==> src/rtl/ram_access_sequencer.sv <==
// ram_access_sequencer
//   Sequences one job on a shared single-port RAM. The host first streams
//   IMG_WORDS words into the RAM (LOAD). The processor is then released and
//   owns the RAM until it raises End_of_process (RUN). Finally the RAM
//   contents are streamed back to the host one word per handshake
//   (DUMP_RD/DUMP_HOLD), and a one-cycle done pulse closes the job.
//
//   Optional build macro: RAM_SEQ_WATCHDOG_EN
//     When defined, RUN is bounded to WDT_CYCLES clock cycles. On expiry
//     the processor is held, error is set (sticky until reset or the next
//     start) and the dump proceeds as usual. When undefined, error is tied
//     low and RUN waits for proc_eop indefinitely.
//
//   state     | meaning
//   ----------+--------------------------------------------------------
//   IDLE      | waiting for start, RAM port parked at zero
//   LOAD      | host image words written to RAM at address cnt
//   RUN       | processor released, RAM port mirrors the proc_* request
//   DUMP_RD   | RAM read issued at address cnt
//   DUMP_HOLD | read word captured and offered to the host until accepted
//   DONE      | done pulse for one cycle, then back to IDLE

module ram_access_sequencer #(
  parameter int IMG_WORDS  = 4096,
  parameter int WDT_CYCLES = 1000000
) (
  input  logic        clk,
  input  logic        rst_n,
  input  logic        start,
  input  logic [15:0] host_wdata,
  input  logic        host_wvalid,
  output logic        host_wready,
  output logic [15:0] host_rdata,
  output logic        host_rvalid,
  input  logic        host_rready,
  input  logic [15:0] proc_addr,
  input  logic [15:0] proc_wdata,
  input  logic        proc_we,
  input  logic        proc_en,
  input  logic        proc_eop,
  output logic        proc_run,
  output logic [15:0] proc_rdata,
  output logic [15:0] ram_addr,
  output logic [15:0] ram_wdata,
  output logic        ram_we,
  output logic        ram_en,
  input  logic [15:0] ram_rdata,
  output logic        busy,
  output logic        done,
  output logic        error
);

  // Reject parameter values the 16-bit address space and the watchdog
  // counter cannot represent.
  if (IMG_WORDS < 1 || IMG_WORDS > 65536) begin : g_bad_img_words
    $error("ram_access_sequencer: IMG_WORDS must be in 1..65536");
  end
  if (WDT_CYCLES < 1) begin : g_bad_wdt_cycles
    $error("ram_access_sequencer: WDT_CYCLES must be at least 1");
  end

  typedef enum logic [2:0] {
    IDLE      = 3'd0,
    LOAD      = 3'd1,
    RUN       = 3'd2,
    DUMP_RD   = 3'd3,
    DUMP_HOLD = 3'd4,
    DONE      = 3'd5
  } state_t;

  // cnt is one bit wider than the address so IMG_WORDS=65536 has a
  // representable last index (0xFFFF) without any wrap arithmetic.
  localparam logic [16:0] LAST_IDX = 17'(IMG_WORDS - 1);

  state_t      state;
  logic [16:0] cnt;
  logic        rd_captured;
  // Set when proc_eop was already high as RUN was entered; a stale level
  // from an earlier job must fall before it can end this RUN phase.
  logic        eop_stale;
  logic        eop_exit;
  logic        wdt_expire;

  assign eop_exit = proc_eop && !eop_stale;

`ifdef RAM_SEQ_WATCHDOG_EN
  localparam int               WDT_W    = $clog2(WDT_CYCLES + 1);
  localparam logic [WDT_W-1:0] WDT_LAST = WDT_W'(WDT_CYCLES - 1);

  logic [WDT_W-1:0] wdt_cnt;

  // wdt_cnt counts completed RUN cycles; the last allowed cycle ends RUN.
  assign wdt_expire = (wdt_cnt == WDT_LAST);
`else
  assign wdt_expire = 1'b0;
  assign error      = 1'b0;
`endif

  // Job sequencing FSM with all status/handshake outputs registered.
  always_ff @(posedge clk or negedge rst_n) begin
    if (!rst_n) begin
      state       <= IDLE;
      cnt         <= '0;
      rd_captured <= 1'b0;
      eop_stale   <= 1'b0;
      proc_run    <= 1'b0;
      host_wready <= 1'b0;
      host_rvalid <= 1'b0;
      host_rdata  <= '0;
      busy        <= 1'b0;
      done        <= 1'b0;
`ifdef RAM_SEQ_WATCHDOG_EN
      wdt_cnt     <= '0;
      error       <= 1'b0;
`endif
    end else begin
      done <= 1'b0;
      case (state)
        IDLE: begin
          if (start) begin
            state       <= LOAD;
            cnt         <= '0;
            host_wready <= 1'b1;
            busy        <= 1'b1;
`ifdef RAM_SEQ_WATCHDOG_EN
            error       <= 1'b0;
`endif
          end
        end

        LOAD: begin
          if (host_wvalid) begin
            if (cnt == LAST_IDX) begin
              state       <= RUN;
              cnt         <= '0;
              host_wready <= 1'b0;
              proc_run    <= 1'b1;
              eop_stale   <= proc_eop;
`ifdef RAM_SEQ_WATCHDOG_EN
              wdt_cnt     <= '0;
`endif
            end else begin
              cnt <= cnt + 17'd1;
            end
          end
        end

        RUN: begin
          if (eop_exit || wdt_expire) begin
            state     <= DUMP_RD;
            proc_run  <= 1'b0;
            eop_stale <= 1'b0;
`ifdef RAM_SEQ_WATCHDOG_EN
            if (!eop_exit) begin
              error <= 1'b1;
            end
`endif
          end else begin
            if (!proc_eop) begin
              eop_stale <= 1'b0;
            end
`ifdef RAM_SEQ_WATCHDOG_EN
            wdt_cnt <= wdt_cnt + 1'b1;
`endif
          end
        end

        DUMP_RD: begin
          state       <= DUMP_HOLD;
          rd_captured <= 1'b0;
        end

        // The RAM word read in DUMP_RD is valid during the first HOLD
        // cycle; it is latched once so host_rdata cannot change while the
        // host stalls.
        DUMP_HOLD: begin
          if (!rd_captured) begin
            host_rdata  <= ram_rdata;
            host_rvalid <= 1'b1;
            rd_captured <= 1'b1;
          end else if (host_rready) begin
            host_rvalid <= 1'b0;
            if (cnt < LAST_IDX) begin
              cnt   <= cnt + 17'd1;
              state <= DUMP_RD;
            end else begin
              cnt   <= '0;
              state <= DONE;
              done  <= 1'b1;
            end
          end
        end

        DONE: begin
          state <= IDLE;
          busy  <= 1'b0;
        end

        default: begin
          state <= IDLE;
        end
      endcase
    end
  end

  // RAM port ownership: host in LOAD/DUMP_RD, processor in RUN, parked
  // at zero otherwise (including during reset, since state is IDLE).
  always_comb begin
    ram_en     = 1'b0;
    ram_we     = 1'b0;
    ram_addr   = '0;
    ram_wdata  = '0;
    proc_rdata = '0;
    case (state)
      LOAD: begin
        if (host_wvalid) begin
          ram_en    = 1'b1;
          ram_we    = 1'b1;
          ram_addr  = cnt[15:0];
          ram_wdata = host_wdata;
        end
      end
      RUN: begin
        ram_en     = proc_en;
        ram_we     = proc_we;
        ram_addr   = proc_addr;
        ram_wdata  = proc_wdata;
        proc_rdata = ram_rdata;
      end
      DUMP_RD: begin
        ram_en   = 1'b1;
        ram_addr = cnt[15:0];
      end
      default: begin
      end
    endcase
  end

endmodule
==> config.mk <==
export PLATFORM = ihp-sg13g2
export DESIGN_NAME = ram_access_sequencer
export DESIGN_NICKNAME = d
export VERILOG_FILES = /design/src/rtl/ram_access_sequencer.sv
export SDC_FILE = /design/constraint.sdc
export NUM_CORES = 1
export LEC_CHECK = 0
export BUFFER_PORTS_ARGS = -buffer_cell sg13g2_buf_4
export CELL_PAD_IN_SITES_DETAIL_PLACEMENT = 0
export CELL_PAD_IN_SITES_GLOBAL_PLACEMENT = 1
export CORE_MARGIN = 20
export CORE_UTILIZATION = 38
export DETAILED_ROUTE_END_ITERATION = 10
export GPL_ROUTABILITY_DRIVEN = 0
export GPL_TIMING_DRIVEN = 0
export PLACE_DENSITY_LB_ADDON = 0.1
export SYNTH_ARGS = -nofsm -noshare
export SYNTH_HDL_FRONTEND = slang
export SYNTH_SLANG_ARGS = --single-unit
export TNS_END_PERCENT = 50
==> constraint.sdc <==
create_clock -name clk -period 1.9 [get_ports clk]
set_clock_uncertainty 0.1 [all_clocks]
set_input_delay 0.19 -clock clk [delete_from_list [all_inputs] [get_ports clk]]
set_output_delay 0.19 -clock clk [all_outputs]
set_load 0.005 [all_outputs]
==> results of run 1 <==
-- power by group --
part	internal (uW)	total, uW	switching (uW)
sequential	1290	1350	59.1
combinational	203	347	144
clock	182	392	210
total	1680	2090	413
-- routing by layer --
| layer | GRT usage | vias to the layer above | part of all wire |
|---|---|---|---|
| Metal1 | - | 1381 | - |
| Metal2 | 0.223 | 1184 | 0.59 |
| Metal3 | 0.113 | 40 | 0.39 |
| Metal4 | 0 | 4 | 0.019 |
| Metal5 | 0 | - | 0.0010 |
-- through the flow --
| stage | hold WS, ns | instances | power (uW) | TNS [ns] | setup slack [ns] |
|---|---|---|---|---|---|
| detailed placement | 0.181 | 449 | 1710 | 0 | 0.0580 |
| global route | 0.00910 | 464 | 2180 | -0.00737 | -0.00259 |
| finish | 0.0247 | 464 | 2090 | 0 | 0.147 |
| CTS | 0.0146 | 464 | 2100 | 0 | 0.0177 |
| floorplan | 0.165 | 289 | 1480 | 0 | 0.686 |
| global placement | 0.176 | 431 | 1700 | 0 | 0.270 |
-- final timing paths --
| kind | to | cells after the start | startpoint |
|---|---|---|---|
| worst min-delay path | eop_stale$_DFFE_PN0P_ | 3 | proc_eop |
| worst min register to register | eop_stale$_DFFE_PN0P_ | 2 | eop_stale$_DFFE_PN0P_ |
| worst max-delay path | ram_addr[8] | 9 | state[2]$_DFFE_PN0P_ |
| worst max register to register | cnt[9]$_DFFE_PN0P_ | 7 | cnt[5]$_DFFE_PN0P_ |
| max in group asynchronous | host_rvalid$_DFFE_PN0P_ | 5 | rst_n |
| min in group asynchronous | cnt[8]$_DFFE_PN0P_ | 2 | rst_n |
-- layout by cell type (no fill, tap or decap), types with 7 or more instances in the layout --
cell type and n:
a21oi_1 19, a22oi_1 34, and2_1 22, buf_1 23, buf_2 8, buf_4 152
dfrbpq_1 43, inv_1 53, mux2_1 18, nand2_1 10, nand3_1 7, nor2_1 11
o21ai_1 19
-- cell families (layout without fill, tap and decap cells) --
| family | count (synthesis) | count (layout) | share of synthesized area |
|---|---|---|---|
| compound gates | 79 | 79 | 0.178 |
| xor+xnor | 6 | 6 | 0.0194 |
| buf+inv | 61 | 236 | 0.0820 |
| flops | 43 | 43 | 0.469 |
| mux | 18 | 18 | 0.0727 |
| other cells | 1 | 1 | 0.00162 |
| simple gates | 81 | 81 | 0.177 |
-- critical path, stage by stage, from the launching register on --
cell and delay [ns]:
dfrbpq_1 0.17, buf_4 0.07, buf_1 0.15, nor3_1 0.13, buf_2 0.16, buf_1 0.12, buf_1 0.18, a22oi_1 0.12
inv_1 0.05, buf_4 0.09
-- what timing repair did --
action                     in CTS  in global routing
setup buffers                   1                  0
gates resized for setup         1                  5
setup endpoints to repair       8                 41
hold buffers                    0                  0
-- layout make-up --
class	count	area [um2]
Fill cell	637	4620
Timing Repair Buffer	161	2210
Sequential cell	43	2110
Multi-Input combinational cell	184	2010
Inverter	48	261
Clock buffer	9	131
Buffer	13	109
Clock inverter	5	27.2
Tie cell	1	7.26
-- cells in the mapped netlist --
library cell	number	share of area
inv_1	48	0.058
dfrbpq_1	43	0.47
a22oi_1	34	0.082
and2_1	22	0.044
a21oi_1	20	0.040
o21ai_1	19	0.038
mux2_1	18	0.073
nor2_1	11	0.018
nand2_1	10	0.016
buf_1	9	0.015
nand3_1	7	0.014
a21o_1	5	0.014
xnor2_1	5	0.016
and3_1	4	0.011
or3_1	4	0.011
buf_2	3	0.0061
nand3b_1	3	0.0085
nand4_1	3	0.0073
nor2b_1	3	0.0061
or2_1	3	0.0061
or4_1	3	0.0097
nor3_1	2	0.0040
nor4_1	2	0.0048
nor4_2	2	0.0097
a21oi_2	1	0.0032
and4_1	1	0.0032
buf_4	1	0.0032
nand2b_1	1	0.0020
tielo	1	0.0016
xor2_1	1	0.0032
==> impl_metrics.py, run 1 <==
metrics = {
    "final_layout": {
        "post-route-util": 0.598,
        "regMostFlops": "cnt",
        "largest_reg_flops": 17,
        "diodes": 0,
        "drive_gt1_frac": 0.353,
        "area_growth_pct": 52.8,
        "final_area_mm2": 0.00686,
        "nNetsFinal": 533,
        "reg_top3": "cnt x17, host_rdata x16, state x3",
    },
    "clocking": {
        "ctsHtreeMaxLevel": 3,
        "clk_latency_ns": 0.23,
        "clockBufferDepth": 2,
        "cts_tree": "done",
        "cts.sinks": 43,
        "cts-root-buf": "buf_4",
        "cts.reportedPaths.clkPinSlew_ns": 0.04,
        "numCtsBuffers": 9,
    },
    "detailed_routing": {
        "vias_per_cell": 5.62,
        "metal3_length_um": 5040,
        "firstDrtPassIters": 4,
        "wirelength_um": 13000,
        "num_vias": 2609,
        "ant_nets": 0,
        "wl_per_cell_um": 27.9,
        "first_iter_violations": 80,
        "wl_metal4_um": 242,
        "route.detailed.drc": 0,
        "metal2Wirelength_um": 7660,
    },
    "worst_setup_path": {
        "worstPathArrival_ns": 1.46,
        "critPathLaunchType": "register",
        "path_class": "reg -> out",
        "reg2reg_slack_ns": 0.23,
        "required_ns": 1.61,
        "worstSetupEndpointType": "primary output",
        "crit_fanout": 8,
    },
    "power": {
        "p_leak_uw": 0.340,
        "power.density_mw_per_mm2": 305,
        "ir_drop_mv": 4.54,
    },
    "sta": {
        "worst_pin_slew_ns": 0.343,
        "slew_headroom": 0.863,
        "drv_fanout": 0,
        "fin_crit_sh": 0.923,
        "hold_viol": 0,
        "clock.fmax_mhz": 570,
        "min_period_ns": 1.75,
        "drv_slew": 0,
        "setup_violations": 0,
    },
    "floorplanning": {
        "start_util": 0.391,
        "coreArea_mm2": 0.0115,
        "well_tap_count": 0,
        "io_pins": 144,
        "dieArea_mm2": 0.0221,
        "die_x_um": 149,
        "die_y_um": 149,
        "row_count": 28,
    },
    "placed_design": {
        "hpwl_um": 10800,
        "port_buffers": 142,
        "placed_area_mm2": 0.00668,
    },
    "synthesis": {
        "syn-instance-count": 289,
        "syn_area_mm2": 0.00449,
        "synthDistinctLibCells": 30,
        "yosysWarnings": 1,
        "synth_nets": 361,
        "postSynthAreaPerCell_um2": 15.5,
        "ys_seq_elements": 43,
        "seq_area_frac_synth": 0.469,
    },
    "global_route": {
        "grt_max_degree": 9,
        "grt-ovfl-total": 0,
        "grt_pass1_vias": 2701,
        "grt_use_total": 0.0805,
        "grt_pass1_wl_um": 19300,
        "antenna_found_initial": 0,
    },
    "flow_run": {
        "maxCapViolations": 0,
    },
    "min_path": {
        "hold_path.class": "in -> reg",
    },
    "run_status": {
        "status": "finished, final reports clean",
    },
}
No activity file was read; power rests on OpenSTA's default activity.
==> run 2: changes to the inputs <==
MAX_ROUTING_LAYER = Metal4   (was unset)
==> impl_metrics.py, run 2 (same netlist as run 1, synthesis figures left out) <==
metrics = {
    "worst_setup_path": {
        "crit_fanout": 8,
        "worstPathArrival_ns": 1.49,
        "path_class": "reg -> out",
        "worstSetupEndpointType": "primary output",
        "required_ns": 1.61,
        "critPathLaunchType": "register",
    },
    "placed_design": {
        "pre_cts_slack_ns": 0.0580,
        "placed_area_mm2": 0.00668,
        "dp_cells": 449,
        "port_buffers": 142,
        "hpwl_um": 10800,
    },
    "detailed_routing": {
        "wirelength_um": 13000,
        "num_vias": 2597,
        "vias_per_cell": 5.60,
        "route.detailed.drc": 0,
        "firstDrtPassIters": 4,
        "wl_per_cell_um": 28.0,
        "top_layer": "Metal4",
        "metal3_length_um": 5060,
        "first_iter_violations": 79,
        "metal2Wirelength_um": 7740,
        "ant_nets": 0,
        "wl_metal4_um": 200,
    },
    "floorplanning": {
        "dieArea_mm2": 0.0221,
        "start_util": 0.391,
        "die_x_um": 149,
        "well_tap_count": 0,
        "die_y_um": 149,
        "row_count": 28,
        "coreArea_mm2": 0.0115,
        "io_pins": 144,
    },
    "power": {
        "power.total_uw": 2100,
        "p_leak_uw": 0.340,
        "ir_drop_mv": 4.52,
        "power.density_mw_per_mm2": 306,
    },
    "final_layout": {
        "fill_cells": 637,
        "area_growth_pct": 52.8,
        "diodes": 0,
        "nNetsFinal": 533,
        "instances_no_fill": 464,
        "largest_reg_flops": 17,
        "reg_top3": "cnt x17, host_rdata x16, state x3",
        "regMostFlops": "cnt",
        "drive_gt1_frac": 0.353,
        "final_area_mm2": 0.00686,
        "mostFrequentLayoutCell": "buf_4",
        "final_cell_mix": "buf_4 (152), inv_1 (53), dfrbpq_1 (43)",
    },
    "sta": {
        "min_period_ns": 1.78,
        "setup_violations": 0,
        "slew_headroom": 0.858,
        "drv_fanout": 0,
        "fin_crit_sh": 0.936,
        "worst_pin_slew_ns": 0.356,
        "worst_slack_ns": 0.122,
        "hold_viol": 0,
        "clock.fmax_mhz": 562,
        "drv_slew": 0,
    },
    "global_route": {
        "antenna_found_initial": 0,
        "grt_pass1_wl_um": 19400,
        "grt_use_total": 0.113,
        "grt-ovfl-total": 0,
        "grt_max_degree": 9,
        "grt_pass1_vias": 2718,
    },
    "clocking": {
        "cts.reportedPaths.clkPinSlew_ns": 0.04,
        "ctsHtreeMaxLevel": 3,
        "clk_latency_ns": 0.24,
        "cts.sinks": 43,
        "numCtsBuffers": 9,
        "cts-root-buf": "buf_4",
        "holdBufCountCts": 0,
        "cts_tree": "done",
        "clockBufferDepth": 2,
    },
    "flow_run": {
        "maxCapViolations": 0,
    },
    "min_path": {
        "hold_path.class": "in -> reg",
    },
    "run_status": {
        "status": "finished, final reports clean",
    },
}
run 2: cell counts in the layout (fill, tap and decap cells not counted):
Identical to the previous run, type by type.
run 2: metal layers:
metal,vias up,track usage
Metal4,0,0
Metal1,1381,-
Metal5,-,-
Metal3,29,0.114
Metal2,1187,0.223
run 2: worst max-delay path, cell delays in order (launching register included):
cell and delay, ns:
dfrbpq_1 0.17, buf_4 0.07, buf_1 0.15, nor3_1 0.13, buf_2 0.16, buf_1 0.12, buf_1 0.19, a22oi_1 0.13
inv_1 0.05, buf_4 0.09
run 2: cell type report:
cell class,instances,area (um2),area share
plain buffers,13,109,0.0159
multi-input cells,184,2010,0.293
flip-flops and latches,43,2110,0.307
inverters,48,261,0.0381
repair buffers,161,2210,0.322
tie cells,1,7.26,0.00106
clock buffers,9,131,0.0190
clock inverters,5,27.2,0.00397
run 2: per-stage QoR:
stage	utilization	hold slack [ns]	TNS, ns
4_1_cts	0.597	0.0146	0
2_1_floorplan	-	0.165	0
3_5_place_dp	0.582	0.181	0
3_3_place_gp	0.571	0.176	0
6_report	0.598	0.0193	0
5_1_grt	0.598	0.00787	-0.0635
run 2: path summary, 6_finish.rpt:
path	from	end	slack, ns	depth (start not counted)
worst max register to register	cnt[5]$_DFFE_PN0P_	cnt[9]$_DFFE_PN0P_	0.24	7
max in group asynchronous	rst_n	host_rvalid$_DFFE_PN0P_	0.78	5
min in group asynchronous	rst_n	cnt[8]$_DFFE_PN0P_	0.16	2
worst min-delay path	proc_eop	eop_stale$_DFFE_PN0P_	0.02	3
worst max-delay path	state[2]$_DFFE_PN0P_	ram_addr[8]	0.12	9
worst min register to register	eop_stale$_DFFE_PN0P_	eop_stale$_DFFE_PN0P_	0.19	2
run 2: repair_timing:
action,CTS,global route
cloned,0,0
setup buffers,1,0
gates resized for setup,1,5
endpoints found under the setup margin,8,41
run 2: report_power, final:
group	internal, uW	switching [uW]	total (uW)
Clock	182	215	397
Sequential	1290	59.1	1350
Combinational	203	144	347
Total	1680	418	2100
